`config.mk`:
```
export PLATFORM = ihp-sg13g2
export DESIGN_NAME = fp_to_int
export DESIGN_NICKNAME = d
export VERILOG_FILES = /design/src/rtl/fp_pkg.sv /design/src/rtl/fp_unpack.sv /design/src/rtl/fp_to_int.sv
export SDC_FILE = /design/constraint.sdc
export NUM_CORES = 1
export LEC_CHECK = 0
export CORE_ASPECT_RATIO = 1.5
export CORE_MARGIN = 25
export CORE_UTILIZATION = 45
export DETAILED_ROUTE_END_ITERATION = 6
export DONT_BUFFER_PORTS = 1
export GPL_TIMING_DRIVEN = 0
export SETUP_SLACK_MARGIN = 0.4
export SYNTH_ARGS = -nofsm -noshare
export SYNTH_HDL_FRONTEND = slang
export SYNTH_HIERARCHICAL = 1
export SYNTH_SLANG_ARGS = --single-unit
export TNS_END_PERCENT = 20
```
`constraint.sdc`:
```
create_clock -name clk -period 7 [get_ports clk]
set_clock_uncertainty 0.15 [all_clocks]
set_input_delay 0.35 -clock clk [delete_from_list [all_inputs] [get_ports clk]]
set_output_delay 0.35 -clock clk [all_outputs]
set_load 0.02 [all_outputs]
```
`src/rtl/fp_pkg.sv`:
```
// Shared float32 constants and state/outcome types.
// The adder path reuses this package for its bias and exponent limits.
package fp_pkg;
  localparam int          FP_BIAS     = 127;
  localparam int          FP_EXP_MAX  = 255;
  localparam logic [31:0] INT32_MAX   = 32'h7FFF_FFFF;
  localparam logic [31:0] INT32_MIN   = 32'h8000_0000;
  localparam logic [31:0] FP_NEG_2P31 = 32'hCF00_0000;

  typedef enum logic [1:0] {IDLE, CLASS, SHIFT, FIN} state_t;

  // What FIN should emit, decided once in CLASS.
  typedef enum logic [1:0] {OUT_NUM, OUT_ZERO, OUT_INV, OUT_MIN} outcome_t;
endpackage

```
`src/rtl/fp_unpack.sv`:
```
// Combinational float32 field split and classification.
module fp_unpack
  import fp_pkg::*;
(
  input  logic [31:0]       x,
  output logic              sign,
  output logic [7:0]        exponent,
  output logic [23:0]       mantissa,
  output logic              is_nan,
  output logic              is_inf,
  output logic              is_zero_or_sub,
  output logic signed [8:0] k
);
  logic frac_nz;
  logic exp_max;

  assign sign           = x[31];
  assign exponent       = x[30:23];
  assign frac_nz        = |x[22:0];
  assign exp_max        = (exponent == 8'(FP_EXP_MAX));
  assign is_zero_or_sub = (exponent == 8'd0);
  // Hidden bit is clear for zeros and denormals.
  assign mantissa       = {~is_zero_or_sub, x[22:0]};
  assign is_nan         = exp_max & frac_nz;
  assign is_inf         = exp_max & ~frac_nz;
  assign k              = $signed({1'b0, exponent}) - $signed(9'(FP_BIAS));
endmodule

```
`src/rtl/fp_to_int.sv`:
```
// Sequential float32 -> int32 converter, truncating toward zero.
// Mantissa alignment uses a one-bit-per-cycle shifter under a start/busy/done FSM.
module fp_to_int
  import fp_pkg::*;
#(
  parameter bit SAT_ON_INVALID = 1'b1
) (
  input  logic        clk,
  input  logic        reset,
  input  logic        start,
  input  logic [31:0] x,
  output logic        busy,
  output logic        done,
  output logic [31:0] result,
  output logic        invalid,
  output logic        inexact
);
  state_t      state;
  outcome_t    outcome;
  logic [31:0] x_q;
  logic [31:0] shreg;
  logic [4:0]  cnt;
  logic        left_q;
  logic        sticky;

  logic              sign;
  logic [7:0]        exponent;
  logic [23:0]       mantissa;
  logic              is_nan;
  logic              is_inf;
  logic              is_zero_or_sub;
  logic signed [8:0] k;

  fp_unpack u_unpack (
    .x              (x_q),
    .sign           (sign),
    .exponent       (exponent),
    .mantissa       (mantissa),
    .is_nan         (is_nan),
    .is_inf         (is_inf),
    .is_zero_or_sub (is_zero_or_sub),
    .k              (k)
  );

  // Alignment against the binary point at bit 23; only used when 0 <= k <= 30.
  logic        shift_left;
  logic [4:0]  shift_n;
  logic [31:0] inv_val;

  assign shift_left = (k > 9'sd23);
  assign shift_n    = shift_left ? 5'(k - 9'sd23) : 5'(9'sd23 - k);
  assign inv_val    = !SAT_ON_INVALID       ? 32'd0     :
                      (is_nan || !sign)     ? INT32_MAX : INT32_MIN;

  // NOTE: async reset clears every register, including the datapath, so an
  // aborted conversion leaves no stale shifter state; all state uses <=.
  always_ff @(posedge clk or posedge reset) begin
    if (reset) begin
      state   <= IDLE;
      outcome <= OUT_NUM;
      x_q     <= '0;
      shreg   <= '0;
      cnt     <= '0;
      left_q  <= 1'b0;
      sticky  <= 1'b0;
      busy    <= 1'b0;
      done    <= 1'b0;
      result  <= '0;
      invalid <= 1'b0;
      inexact <= 1'b0;
    end else begin
      case (state)
        IDLE: begin
          done <= 1'b0;
          if (start) begin
            x_q   <= x;
            busy  <= 1'b1;
            state <= CLASS;
          end
        end
        CLASS: begin
          state <= FIN;
          if (is_nan || is_inf) begin
            outcome <= OUT_INV;
          end else if (is_zero_or_sub || k < 9'sd0) begin
            outcome <= OUT_ZERO;
            sticky  <= (exponent != 8'd0) || (|mantissa[22:0]);
          end else if (k >= 9'sd31) begin
            outcome <= (x_q == FP_NEG_2P31) ? OUT_MIN : OUT_INV;
          end else begin
            outcome <= OUT_NUM;
            shreg   <= {8'd0, mantissa};
            cnt     <= shift_n;
            left_q  <= shift_left;
            sticky  <= 1'b0;
            if (shift_n != 5'd0) state <= SHIFT;
          end
        end
        SHIFT: begin
          if (left_q) begin
            shreg <= {shreg[30:0], 1'b0};
          end else begin
            shreg  <= {1'b0, shreg[31:1]};
            sticky <= sticky | shreg[0];
          end
          cnt <= cnt - 5'd1;
          if (cnt == 5'd1) state <= FIN;
        end
        FIN: begin
          case (outcome)
            OUT_INV: begin
              result  <= inv_val;
              invalid <= 1'b1;
              inexact <= 1'b0;
            end
            OUT_MIN: begin
              result  <= INT32_MIN;
              invalid <= 1'b0;
              inexact <= 1'b0;
            end
            OUT_ZERO: begin
              result  <= '0;
              invalid <= 1'b0;
              inexact <= sticky;
            end
            default: begin
              result  <= sign ? -shreg : shreg;
              invalid <= 1'b0;
              inexact <= sticky;
            end
          endcase
          done  <= 1'b1;
          busy  <= 1'b0;
          state <= IDLE;
        end
        default: state <= IDLE;
      endcase
    end
  end
endmodule

```
Word-level counts from Yosys, hierarchy flattened
Cells that the tools add are included.
- flip-flop bits (word level): 111
- latch bits: 0
- bits in writable memories: 0
- memory bits (read-only): 0
- input port bits: 35
- output and inout bits: 36
- word-level logic and storage cells: 97
- memories: 0
- add/subtract/negate cells: 5
- $mul: 0
- div/mod/pow operators: 0
- order comparisons: 3
- equal/unequal tests: 16
- shift-type cells: 0
- multiplexer cells: 34
- bitwise operators: 8
- reductions and logical operators: 19
- operator list (kind ; number):
    two-way mux 32 bit ; 6
    case mux 32 bit (3 select lines) ; 1
    case mux 32 bit (2 select lines) ; 1
    == test 32 bit (second input constant) ; 1
    negator 32 bit ; 1
    OR reduction 23 bit ; 1
    two-way mux 5 bit ; 4
    two-way mux 1 bit ; 12
    inequality test 2 bit (second input constant) ; 6
    AND reduction 4 bit ; 3
    two-way mux 2 bit ; 5
    case mux 5 bit (2 select lines) ; 1
    greater-or-equal comparator 9 x 6 -> 1 bit (second input constant) ; 1
    greater-than comparator 9 x 6 -> 1 bit (second input constant) ; 1
    < comparator 9 x 1 -> 1 bit (second input constant) ; 1
    subtractor 8 x 7 -> 9 bit (second input constant) ; 1
    == test 2 bit (second input constant) ; 4
    == test 8 bit (second input constant) ; 1
    zero test 8 bit ; 1
    case mux 2 bit (4 select lines) ; 1
    nonzero test 8 bit ; 1
    case mux 1 bit (2 select lines) ; 3
    AND reduction 2 bit ; 3
    == test 5 x 1 -> 1 bit (second input constant) ; 1
    other kinds (14) ; 24

Logic depth before layout (Yosys ltp)
Gate-level depths: netlist (run 1).
- depth after elaboration: 9
- mapped depth: 10
- mapped depth without buffers: 8

Hierarchy
The synthesis (run 1) kept the hierarchy.
- by module, submodules not included (module ; instances ; cells each ; area each (um2) ; seq. area each (um2)):
    fp_to_int ; 1 ; 664 ; 11568.2 ; 5437.8
    fp_unpack ; 1 ; 63 ; 577.0 ; 0.0

Worst setup path after synthesis (run 1)
OpenSTA, ideal clock, no wires.
- path kind: register to register
- start point: register x_q[24]
- end point: register shreg[15]
- setup time: 0.122 ns
- arrival: 1.707 ns
- required time: 6.728 ns
- setup slack: 5.021 ns
- cell stages (with the launch flop): 11
- buffers on the path: 2
- period minus slack after synthesis: 1.979 ns
- cells stage by stage: dfrbpq_1 > and4_2 > nand4_1 > xor2_1 > nor3_2 > and2_1 > and3_1 > buf_1 > buf_2 > mux2_1 > mux2_1
- word-level cells in the longest chain between the ends: 5
- elaborated cells on any way between the ends: 13
- classes of those cells: add/sub (1); order compare (2); eq/ne (4); bitwise (2); reduce/logical (4)
- ends and longest elaborated chain (element ; RTL line ; text):
    start, declared ; fp_to_int.sv:20 ; logic [31:0] x_q;
    start signal, assigned ; fp_to_int.sv:61 ; x_q <= '0;
    start signal, assigned ; fp_to_int.sv:76 ; x_q <= x;
    subtractor 8 x 7 -> 9 bit (*) ; fp_unpack.sv:26 ; assign k = $signed({1'b0, exponent}) - $signed(9'(FP_BIAS));
    net k[7] ; fp_to_int.sv:32 ; logic signed [8:0] k;
    < comparator 9 x 1 -> 1 bit ; fp_to_int.sv:85 ; end else if (is_zero_or_sub || k < 9'sd0) begin
    logical OR 1 bit ; fp_to_int.sv:85 ;
    inequality test 2 bit (no source line) ; -- ;
    AND reduction 4 bit (no source line) (*) ; -- ;
    end signal, assigned ; fp_to_int.sv:92 ; shreg <= {8'd0, mantissa};
    end signal, assigned ; fp_to_int.sv:101 ; shreg <= {shreg[30:0], 1'b0};
    end signal, assigned ; fp_to_int.sv:103 ; shreg <= {1'b0, shreg[31:1]};
    end, declared ; fp_to_int.sv:21 ; logic [31:0] shreg;
The timed path passes the listed nets; every way through them passes the cells marked *.
A chain may end at the register's enable or synchronous reset.

Final worst setup path (run 1)
- start point: register x_q[23]
- end point: register shreg[0]
The elaborated chain is that of the path after synthesis.

==> run summary, run 1 <==
The flow ran to the end, but the final reports show violations. The checks that failed: max-fanout violations. The class of the most critical setup path is flop to flop. Of all nets on the critical path, the largest fanout is 8. The number of global-route vias before repair is 5462. On the final layout, the worst hold slack is 30.5 ps. The power density of the placed cells is 235 nW/um2. The post-synthesis cell count is 727. The CTS buffer count is 17. The post-detailed-route wirelength per cell is 31.5 um. The cell sitting at the root of the clock tree is a buf_8. The overall die area came out at 46300 um2.

The core region is 26200 um2. The Metal3 routed wirelength is 11200 um. The number of rows in the core area is 52. The die is 251 um tall.

The share of cells above drive strength 1 came out at 5.56%. The maximum operating frequency came out at 391 MHz. The mean instance size in the synthesized netlist is 16.7 um2. The required time of the worst setup path came out at 7030 ps. The remaining number of nets flagged by the antenna check after routing came out at 0. Clock-pin slew was measured on the worst setup and hold paths at 30 ps. The critical path contains buffers and inverters numbering 4 combined. The worst setup path is launched from a flop. The transition time of the tightest slew-check pin is 411 ps.

In this run the cell area of the synthesized design comes to 12100 um2. STA classifies the critical path endpoint as a flop. The count of maximum capacitance violations is 0. The post-CTS resize count is 0. Wire segments on Metal4 add up to 1530 um in the final route. The number of antenna violations at the first check in global routing was 0. The remaining global-route overflow is 0.

Sequential elements use 44.8% of the synthesized area. Among the stages of the critical path, the cell type that occurs most often is buf_1. The number of max-fanout violations in the final report is 1. At the end of the flow, the number of nets in the layout was 845. Buffers added to address setup during post-CTS repair amount to 0. The cell family contributing the most delay on the critical path is simple AND/OR/NAND/NOR gates.

Setup repair after global routing left no endpoint under its margin. The clock reaches the later pin of the worst-skew pair after 300 ps. The maximum level of the CTS H-tree came out at 4. The arrival time at the worst endpoint came out at 2590 ps. In the final routing, the length of wire on Metal2 measures 12800 um.

The final number of max-transition violations came out at 0. The peak per-stage delay on the critical path is 250 ps. The final total negative setup slack is 0 ps.

The tightest slew margin relative to the limit is 83.6%. The post-synthesis net count is 762. CTS saw 111 sinks. The post-synthesis register bit count is 111. The total number of yosys warnings is 4. The tapcell count is 0. The total number of vias is 5697. Entering global routing, the biggest net connects 17 pins.

The layout-stage area growth over the synthesis result came out at 10.5%. The final number of setup-violating endpoints came out at 0. Counting along the longest clock path gives a buffer depth of 2. The first detailed-routing pass ran for 4 iterations. The global-route wire length before repair is 39000 um.

The count of buffers added on input and output ports is 0. The routability congestion estimate came out at 0.509. For this block, the routed nets add up to 25500 um of wire.

The remaining routing DRC violations came out at 0. The number of hold-slack violations in the final timing report came out at 0. The overall track demand over capacity in global routing is 7.45%.

The number of different library cells used by synthesis comes to 32. The critical path goes through buf_1, and4_2, nand4_1, nor2b_1, nor2_1, and2_1, and3_1, buf_1, buf_2, buf_1, mux2_1, mux2_1. The DRC marker count from the first detailed-route iteration is 321. After filler insertion, the fill cell instance count of the layout stands at 1498. The number of antenna diodes in the final layout is 0. The final worst-path cycle share is 36.5%. The standby leakage power is 874 nW.

The clock period could shrink to 2560 ps. The worst hold path belongs to the class primary input to flop. The clock tree from TritonCTS is built. Hold repair after CTS inserted 0 buffers.

From left edge to right edge, the die measures 184 um. In the routed layout, each cell is associated on average with a via count of 7.04. The initial utilization of the core area, before any placement, comes to 46.3%.

The HPWL after detailed placement is 20500 um. IR analysis of the VDD net gives a maximum drop of 2.89 mV. The cell with the largest stage delay on the worst path is and4_2. The number of placed I/O pins came out at 71.
==> report_power, final <==
| group | switching [mW] | internal, mW |
|---|---|---|
| clock network | 0.178 | 0.342 |
| logic | 0.613 | 0.543 |
| registers | 0.204 | 1.27 |
==> worst paths after layout <==
check / startpoint / to / slack (ps) / cells after the start
min in group asynchronous: reset / shreg[1]$_DFFE_PP0P_ / 390 / 3
hold reg to reg: cnt[2]$_DFFE_PP0P_ / cnt[2]$_DFFE_PP0P_ / 170 / 1
setup reg to reg: x_q[23]$_DFFE_PP0P_ / shreg[0]$_DFFE_PP0P_ / 4440 / 12
max in group asynchronous: reset / x_q[12]$_DFFE_PP0P_ / 5840 / 5
setup / recovery: x_q[23]$_DFFE_PP0P_ / shreg[0]$_DFFE_PP0P_ / 4440 / 12
hold / removal: x[1] / x_q[1]$_DFFE_PP0P_ / 30 / 1
==> logic make-up (layout without fill, tap and decap cells) <==
logic type	Yosys count	count (layout)	share of synthesized area, %
compound gates	87	87	7.18
flops	111	111	44.8
xor+xnor	24	24	2.87
simple gates	267	267	21.6
mux	104	104	15.5
buf+inv	134	216	8.05
==> per-stage QoR <==
step | instances | power (mW) | instance area [um2] | setup slack (ps) | util [%]
3_5_place_dp | 784 | 2.63 | 12600 | 4480 | 47.9
3_3_place_gp | 727 | 2.55 | 12100 | 3750 | 46.3
5_1_grt | 809 | 3.33 | 13400 | 4290 | 51.2
4_1_cts | 802 | 3.15 | 13300 | 4460 | 50.8
2_1_floorplan | 727 | 2.30 | 12100 | 4390 | -
6_report | 809 | 3.15 | 13400 | 4440 | 51.2
==> area by class of cell <==
type | instances | area (um2) | area share [%]
Inverter | 36 | 196 | 1.46
Clock buffer | 17 | 749 | 5.58
Timing Repair Buffer | 64 | 519 | 3.87
Clock inverter | 1 | 5.44 | 0.0406
Buffer | 98 | 782 | 5.83
Multi-Input combinational cell | 482 | 5730 | 42.7
Sequential cell | 111 | 5440 | 40.5
==> worst reg2reg max path: cells and delay by family (launching register included) <==
family,cells,stage delay [ps]
muxes,2,330
and+or+nand+nor,6,1080
DFF,1,190
buffers and inverters,4,700
==> Yosys cell counts <==
library cell | instances | area [um2]
nor4_1 | 32 | 348
inv_1 | 36 | 196
and4_2 | 1 | 16.3
o21ai_1 | 34 | 308
nand3_1 | 24 | 218
xor2_1 | 12 | 174
nor2b_1 | 14 | 127
nor3_2 | 2 | 32.7
a22oi_1 | 10 | 108
buf_2 | 14 | 127
buf_1 | 79 | 573
buf_8 | 1 | 23.6
a21o_1 | 3 | 38.1
and3_1 | 6 | 76.2
nor4_2 | 6 | 131
nand2b_1 | 19 | 172
and2_1 | 10 | 90.7
a221oi_1 | 10 | 145
and4_1 | 7 | 102
xnor2_1 | 12 | 174
nor2_1 | 33 | 240
or4_1 | 6 | 87.1
mux2_1 | 104 | 1890
dfrbpq_1 | 111 | 5440
nand4_1 | 27 | 294
a21oi_1 | 30 | 272
nor3_1 | 25 | 227
nand3b_1 | 7 | 88.9
nand2_1 | 39 | 283
or3_1 | 2 | 25.4
or2_1 | 7 | 63.5
buf_4 | 4 | 58.1
==> state kept, by name, indices dropped and copies added (netlist names), 2 cells and up <==
signal and count:
x_q 32, state 2, cnt 5, outcome 2
shreg 32, result 32
==> routing by layer <==
layer,vias to the layer above,GRT usage (%),part of all wire (%)
Metal1,2800,-,-
Metal4,0,0.205,6.0
Metal3,261,11.4,44
Metal2,2636,19.0,50
Metal5,-,0,0
==> cells in the final DEF, fill, tap and decap left out, types with 27 or more instances in the layout <==
| master | instances |
|---|---|
| o21ai_1 | 34 |
| nor4_1 | 32 |
| dfrbpq_1 | 111 |
| inv_1 | 37 |
| nor2_1 | 33 |
| a21oi_1 | 30 |
| buf_1 | 137 |
| nand2_1 | 39 |
| nand4_1 | 27 |
| mux2_1 | 104 |
Note: power is estimated with default switching activity, not from simulation.
==> inputs of run 2 (changes only) <==
ABC_AREA = 1   (was not set)
clock period = 2.7 ns   (was 7 ns; I/O delays follow)
==> run 2 against run 1 <==
  * The run still ends with max-fanout violations unresolved
  * Core utilization grew 3.2 points
  * Flip-flop and latch count is the same
  * Die area shrank 3.8%
  * Total power grew to 2.7 times the previous value
  * Count of clock-buffer cells in the layout is the same
  * Combinational power grew to 2.7 times the previous value
  * Critical path depth grew 13
  * Sequential share of layout area shrank 0.54 points
  * Final cell count grew 19%
  * Critical endpoint is now result[6]$_DFFE_PP0P_
  * Design area grew 1.5%
  * Non-clock buffer count grew 45
  * Register-to-register slack lost 4100 ps
==> run summary, run 2 <==
The cell sitting at the root of the clock tree is a buf_8. The final number of max-transition violations is 0. The class of the tightest hold or removal check is primary input to flop.

The count of maximum capacitance violations is 0. The register area is 5450 um2. The fraction of synthesized cell area taken by the top area cell type is 47.1%. The post-synthesis net count came out at 848. The count of input and output buffers came out at 0. The post-synthesis cell count is 813. Synthesis inferred 111 register bits. The shortest period the worst path allows came out at 2340 ps. The number of antenna violations at the first check in global routing is 0. The top cell types in the final layout, fill and taps aside, are 157 x buf_1, 111 x inv_1, 106 x dfrbpq_1. The detailed placement HPWL came out at 21000 um. TritonCTS built the clock tree. The final worst-path cycle share is 86.5%. The count of filler cells inserted in the layout is 1417. For this run, the number of Yosys warnings is 4. The routed length on Metal4 is 1800 um.

The placed instance area is 11900 um2. The die is 246 um tall. The effective utilization at floorplan came out at 46.0%. The Metal3 routed wirelength is 11200 um. Counting tap cells, the placed design contains a total of 869 instances.

The layout net count came out at 998. By area the synthesized netlist is led by dfrbpq_1 47%, a21oi_1 5.7%, nand2_1 5.6%. The number of hold-slack violations in the final timing report is 0. For the worst-skew pair, the clock arrives at the later sink with an insertion delay of 310 ps. STA classifies the critical path startpoint as a flop. The layout-stage area growth over the synthesis result is 18.1%. In the final layout, the registers with the most flip-flops are result (32), shreg (32), x_q (32).

For this run the aggregate overflow at the end of global routing stands at 0. The tapcell count came out at 0. The sequential area share after synthesis came out at 47.1%. The detailed router placed 6245 vias in this run. The maximum operating frequency came out at 428 MHz. The width of the die came out at 181 um. The remaining number of nets flagged by the antenna check after routing came out at 0. The checks that failed: max-fanout violations. The overall die area came out at 44500 um2. After synthesis, the netlist uses 29 different library cells. The routed length on Metal2 came out at 14500 um. The element type at the critical path end is a flop.

The required time of the worst setup path is 2720 ps. The final standard cell count with taps included and fillers excluded is 962. In this run the core area contains 51 standard-cell rows. The core occupancy in the finished layout is 54.3%. The post-route total power came out at 8.52 mW. The tree built by TritonCTS fans out to 111 sinks. The standby leakage power came out at 793 nW. 0 antenna diodes ended up in the layout. Leaving out fill and tap cells, the most frequent cell in the layout is buf_1. The largest total area in the synthesized netlist belongs to dfrbpq_1. Routability-driven placement finished with a final weighted congestion of 0.497. The power density of the placed cells is 625 nW/um2.

The number of max-fanout violations in the final report is 1. The remaining routing DRC violations came out at 0. The final number of setup-violating endpoints came out at 0. Prior to clock tree synthesis, the placed netlist has a worst setup slack of 139 ps. The library cell with the highest instance count after synthesis is inv_1.

The number of placed I/O pins is 71. At the pin with the least slew margin, the transition time is 277 ps. Across all setup checks in the final design, the least slack found is 364 ps.

The first global-routing pass estimated 42100 um of wire. The placeable core area came out at 25100 um2. The number of global-route vias before repair came out at 5972.

The via-per-instance ratio came out at 6.49. The setup path with the least slack is of type flop to flop. The total non-filler cell area in the finished layout came out at 13600 um2.

Setup total negative slack on the finished layout was measured at 0 ps. The first-pass iteration count of the detailed router is 4. The multi-input combinational cells in the finished layout cover a total of 4880 um2.

Along the worst path, the maximum fanout reaches 5. After detailed routing, the total wire length is 27600 um. Clock-pin slew was measured on the worst setup and hold paths at 30 ps.

The tightest slew margin relative to the limit is 89.0%. Setup repair after global routing could not meet its margin everywhere. The maximum number of buffers from clock root to sink came out at 2. Dividing the detail-routed wire length by the instance count gives 28.7 um. The CTS buffer count came out at 17. The arrival time at the worst endpoint is 2360 ps. Entering global routing, the biggest net connects 17 pins.

A synthesized cell averages 14.2 um2. Global routing used 8.30% of the available tracks. The maximum resistive drop on vdd came out at 12.1 mV. In the synthesized netlist the dominant register cell turns out to be dfrbpq_1. In the final layout, the share of cells above drive strength 1 is 6.86%.

The maximum level of the CTS H-tree is 4. The synthesized cell area is 11500 um2. Counting instances in the post-synthesis netlist gives the leading cell types as 112 x inv_1, 111 x dfrbpq_1, 89 x nand2_1, 75 x nor2_1, 73 x a21oi_1. The run finished, with violations left. The DRC marker count from the first detailed-route iteration is 406. The tightest hold margin is 68.1 ps.
[run 2: cell type report]
type	instances	share of cell area, %
Clock buffer	17	5.50
Timing Repair Buffer	131	9.44
Sequential cell	111	40.0
Inverter	118	4.85
Clock inverter	1	0.0400
Multi-Input combinational cell	508	35.8
Buffer	76	4.38
[run 2: critical path: stages (launching register included)]
cell      delay [ps]
dfrbpq_2         210
nor2_2            90
nand4_1          120
buf_2            110
buf_1             70
buf_1             70
buf_1             60
buf_1             70
buf_1             70
buf_1             70
buf_1             60
buf_1             60
buf_1             60
buf_1             70
buf_1             70
buf_1             70
buf_1             60
buf_2             70
buf_1             60
buf_1             60
buf_1             60
buf_2             90
nor2_2            70
nand3b_1          80
nand3_1          100
a22oi_1           90
[run 2: routing by layer]
layer   vias to the layer above  GRT usage, %  part of all wire, %
Metal1                     3092             -                    -
Metal2                     2890          22.6                   53
Metal3                      259          11.7                   41
Metal4                        4         0.158                  6.5
Metal5                        -             0                 0.12
[run 2: timing repair]
action,4_1_cts,5_1_grt
hold endpoints to repair,33,0
pin swaps,5,12
setup endpoints to repair,41,44
setup buffers,24,18
hold buffers,33,0
resized for setup,9,17
[run 2: kinds of logic (layout without fill, tap and decap cells)]
| logic type | Yosys count | in the layout | synth area share (%) |
|---|---|---|---|
| buf+inv | 194 | 343 | 10.8 |
| flops | 111 | 111 | 47.1 |
| simple gates | 284 | 284 | 21.1 |
| xor+xnor | 5 | 5 | 0.629 |
| compound gates | 193 | 193 | 16.2 |
| mux | 26 | 26 | 4.09 |
[run 2: path summary, 6_finish.rpt]
check	start	to	slack, ps	cells past startpoint
worst max-delay path	shreg[1]$_DFFE_PP0P_	result[6]$_DFFE_PP0P_	360	25
worst min-delay path	start	x_q[28]$_DFFE_PP0P_	70	3
worst max register to register	shreg[1]$_DFFE_PP0P_	result[6]$_DFFE_PP0P_	360	25
worst min register to register	cnt[3]$_DFFE_PP0P_	cnt[3]$_DFFE_PP0P_	160	2
max in group asynchronous	reset	x_q[16]$_DFFE_PP0P_	1760	4
min in group asynchronous	reset	x_q[8]$_DFFE_PP0P_	80	2
[run 2: report_power, final]
group | internal, mW | total [mW] | switching [mW]
logic | 1.26 | 3.12 | 1.86
registers | 3.40 | 4.03 | 0.637
clock network | 0.889 | 1.36 | 0.474
==> inputs of run 3 (changes only) <==
SYNTH_HIERARCHICAL = not set   (was 1)
==> run 3 against run 2 <==
  * Register-to-register slack better by 150 ps
  * Sequential power down 6.2%
  * Combinational power down 22%
  * Critical path type unchanged
  * Non-clock buffer count down 65
  * The flow still finishes with violations (max-fanout violations)
  * Highest routed layer unchanged
  * Clock power about the same
  * Largest power group unchanged
  * First-iteration DRC count down 22%
==> run summary, run 3 <==
At the worst endpoint, the required time is 2730 ps. The sequential area share after synthesis is 51.4%. The largest net degree at the start of global routing came out at 17. The peak per-stage delay on the critical path is 240 ps. The average instance in the mapped netlist occupies 15.0 um2. The layout net count came out at 865. The detailed placement HPWL is 19200 um. For this block, the via count after detailed routing is 5466. Counting every instance in the synthesized netlist gives 708.

The worst register-to-register path has a depth of 12. The y dimension of the die is 238 um. After detailed routing, the number of vias per cell comes to 6.59. The sum of routed wire length over all layers is 23400 um. The number of max-fanout violations in the final report is 1. The maximum number of buffers from clock root to sink is 2.

Power spread over the standard cell area amounts to 606 nW/um2. The leading register cell type out of synthesis is dfrbpq_1. The fraction of synthesized cell area taken by the top area cell type came out at 51.4%.

The share of cells above drive strength 1 is 4.46%. Global routing used 7.51% of the available tracks across all layers. The total number of yosys warnings is 1. The remaining routing DRC violations came out at 0.

The checks that failed: max-fanout violations. The terminus of the critical flop-to-flop path is result[31]$_DFFE_PP0P_. Hold timing on the final database bottoms out at a slack of 152 ps.

The count of buffers added on input and output ports is 0. 0 antenna diodes ended up in the layout. STA classifies the critical path endpoint as a flop.

The worst slack after detailed placement is 289 ps. Setup slack closes at 517 ps. The arrival time at the worst endpoint came out at 2210 ps. The final total negative setup slack is 0 ps. The tightest slew margin relative to the limit is 90.1%. Detailed routing placed a total of 2010 um of wire on Metal4. The routed length on Metal2 came out at 11600 um. The simple-gate share of the synthesized area is 20.0%.

The slack of the worst reg-to-reg path came out at 520 ps. Setup repair after global routing left no endpoint under its margin. The number of rows in the core area came out at 49. The largest area contributor in the netlist is dfrbpq_1. In this run the worst hold path is classified as primary input to asynchronous set/reset pin.

The overall die area came out at 41700 um2. Along the worst path, the maximum fanout reaches 6. The worst path in the final design needs a cycle of 2180 ps, including I/O delays and setup. The H-tree was split into 4 levels. Setup violations remaining at the end of the flow were counted as 0. The number of placed I/O pins came out at 71.

The CTS buffer count is 17. The share of total power dissipated in sequential elements is 50.1%. Synthesis inferred 111 register bits. The slowest stage of the critical path is the dfrbpq_1 cell.

The first global-routing pass estimated 35900 um of wire. The tapcell count came out at 0. The transition time of the tightest slew-check pin came out at 248 ps. The worst-skew pair later-pin latency came out at 300 ps. The logic gate share of total power is 32.2%.

The Metal3 routed wirelength came out at 9720 um. The count of maximum capacitance violations is 0. Yosys attributes the largest share of cell area to dfrbpq_1 51%, a21oi_1 6.1%, inv_1 5.7%. The worst register-to-register path begins at shreg[0]$_DFFE_PP0P_. By area, the combinational part of the netlist is dominated by simple AND/OR/NAND/NOR gates. For this design the total switching power over the nets is 2.45 mW. The final worst-path cycle share came out at 80.9%. The post-detailed-route wirelength per cell is 28.2 um. The remaining number of nets flagged by the antenna check after routing came out at 0.

The layout-stage area growth over the synthesis result is 17.6%. The clock tree from TritonCTS is built. For this run, the share of the core covered by cells in the final layout is 53.9%. The number of hold-slack violations in the final timing report was 0.

Ranked by instance count, the synthesized netlist is headed by 111 x dfrbpq_1, 110 x inv_1, 77 x nor2_1, 75 x nand2_1, 71 x a21oi_1. The top cell types in the final layout, fill and taps aside, are 111 x dfrbpq_1, 110 x inv_1, 99 x buf_1. The number of antenna violations at the first check in global routing is 0.

The maximum operating frequency came out at 458 MHz. The effective utilization at floorplan is 45.8%. The signal on the critical path passes through nor2_2, nand4_1, nor3_2, nand4_1, nor3_2, nand4_1, buf_4, nor3_2, nand3_1, nand3_1, nand3_1, a21oi_1.

By instance count, the leading cell after synthesis is dfrbpq_1. The post-synthesis net count came out at 743. The synthesized cell area came out at 10600 um2.

At the end of routability-driven placement, the weighted congestion stood at 0.518. The part of the total power dissipated in the clock network is 17.7%. For this block, the initial DRC count from the detailed router was 318. The final number of max-transition violations came to 0. The maximum resistive drop on vdd is 7.51 mV.

The top layer reached by signal wires is Metal5. Leaving out fill and tap cells, the most frequent cell in the layout is dfrbpq_1. The number of sinks on the clock net is 111. The worst setup path is of the flop to flop kind. The startpoint class of the critical path is a flop. The number of different library cells used by synthesis comes to 24.

The remaining global-route overflow came out at 0. The standby leakage power is 736 nW. The largest registers in the layout are result (32), shreg (32), x_q (32). The placeable core area came out at 23100 um2. The run finished, with violations left. The number of global-route vias before repair is 5391. The share of synthesized area spent on multiplexers is 2.74%. The synthesized netlist devotes 16.8% of its cell area to compound gates. Internal power comes to 5.10 mW. The clock transition at the registers of the reported paths came out at 30 ps.

The count of filler cells inserted in the layout came out at 1298. The first TritonRoute pass finished after 5 iterations. The master cell of the clock root buffer is buf_8.

The switching part of the total came out at 32.5%. The XOR/XNOR share of the synthesized area is 0.548%. The width of the die came out at 175 um.
run 3: how the worst max path moves through the flow:
stage                     slack [ps]                  from  depth (start not counted)                endpoint
after detailed placement         290  shreg[0]$_DFFE_PP0P_                         11  result[31]$_DFFE_PP0P_
after global placement           310  shreg[0]$_DFFE_PP0P_                         11  result[31]$_DFFE_PP0P_
final                            520  shreg[0]$_DFFE_PP0P_                         12  result[31]$_DFFE_PP0P_
after floorplan                  750  shreg[0]$_DFFE_PP0P_                         13  result[28]$_DFFE_PP0P_
after CTS                        290  shreg[0]$_DFFE_PP0P_                         13  result[28]$_DFFE_PP0P_
after global routing             380  shreg[0]$_DFFE_PP0P_                         12  result[31]$_DFFE_PP0P_
run 3: area by class of cell:
type	count	area, um2	share of cell area (%)
buffer	39	307	2.46
clock buffer	17	749	6.01
clock inverter	1	5.44	0.0437
inverter	111	608	4.88
multi-input combinational	447	4260	34.2
sequential	111	5440	43.6
timing repair buffer	103	1100	8.80
run 3: worst max-delay path: cells and delay by family, from the launching register on:
family                 cells  cell delay [ps]
AND/OR/NAND/NOR           10             1470
flip-flops                 1              240
buffers and inverters      1              110
AO/OA/AOI/OAI              1               90
run 3: cell families after synthesis:
family | count (synthesis)
and+or+nand+nor | 250
buffers and inverters | 150
muxes | 16
AOI/OAI and AO/OA | 177
DFF | 111
xor gates and xnor gates | 4
run 3: routing by layer:
layer / global-route usage [%] / vias up
Metal5: 0 / -
Metal2: 19.1 / 2501
Metal1: - / 2723
Metal3: 11.0 / 235
Metal4: 0.957 / 7
run 3: timing repair:
action	4_1_cts	5_1_grt
hold endpoints to repair	33	0
pin swaps	1	6
setup buffers	2	9
endpoints found under the setup margin	15	48
gates resized for setup	2	5
hold buffers	36	0
run 3: power by group through the flow:
stage,clock [mW],sequential [mW],combinational [mW]
after CTS,1.36,3.81,2.39
final,1.33,3.78,2.43
after global placement,0,3.82,2.11
after floorplan,0,3.68,1.65
after global routing,1.41,3.87,2.73
after detailed placement,0,3.83,2.33
run 3: metrics by stage:
step	area, um2	instances	power [mW]
floorplan	10600	708	5.33
global placement	10600	708	5.93
detailed placement	11000	764	6.16
CTS	12400	820	7.56
global route	12500	829	8.01
finish	12500	829	7.55
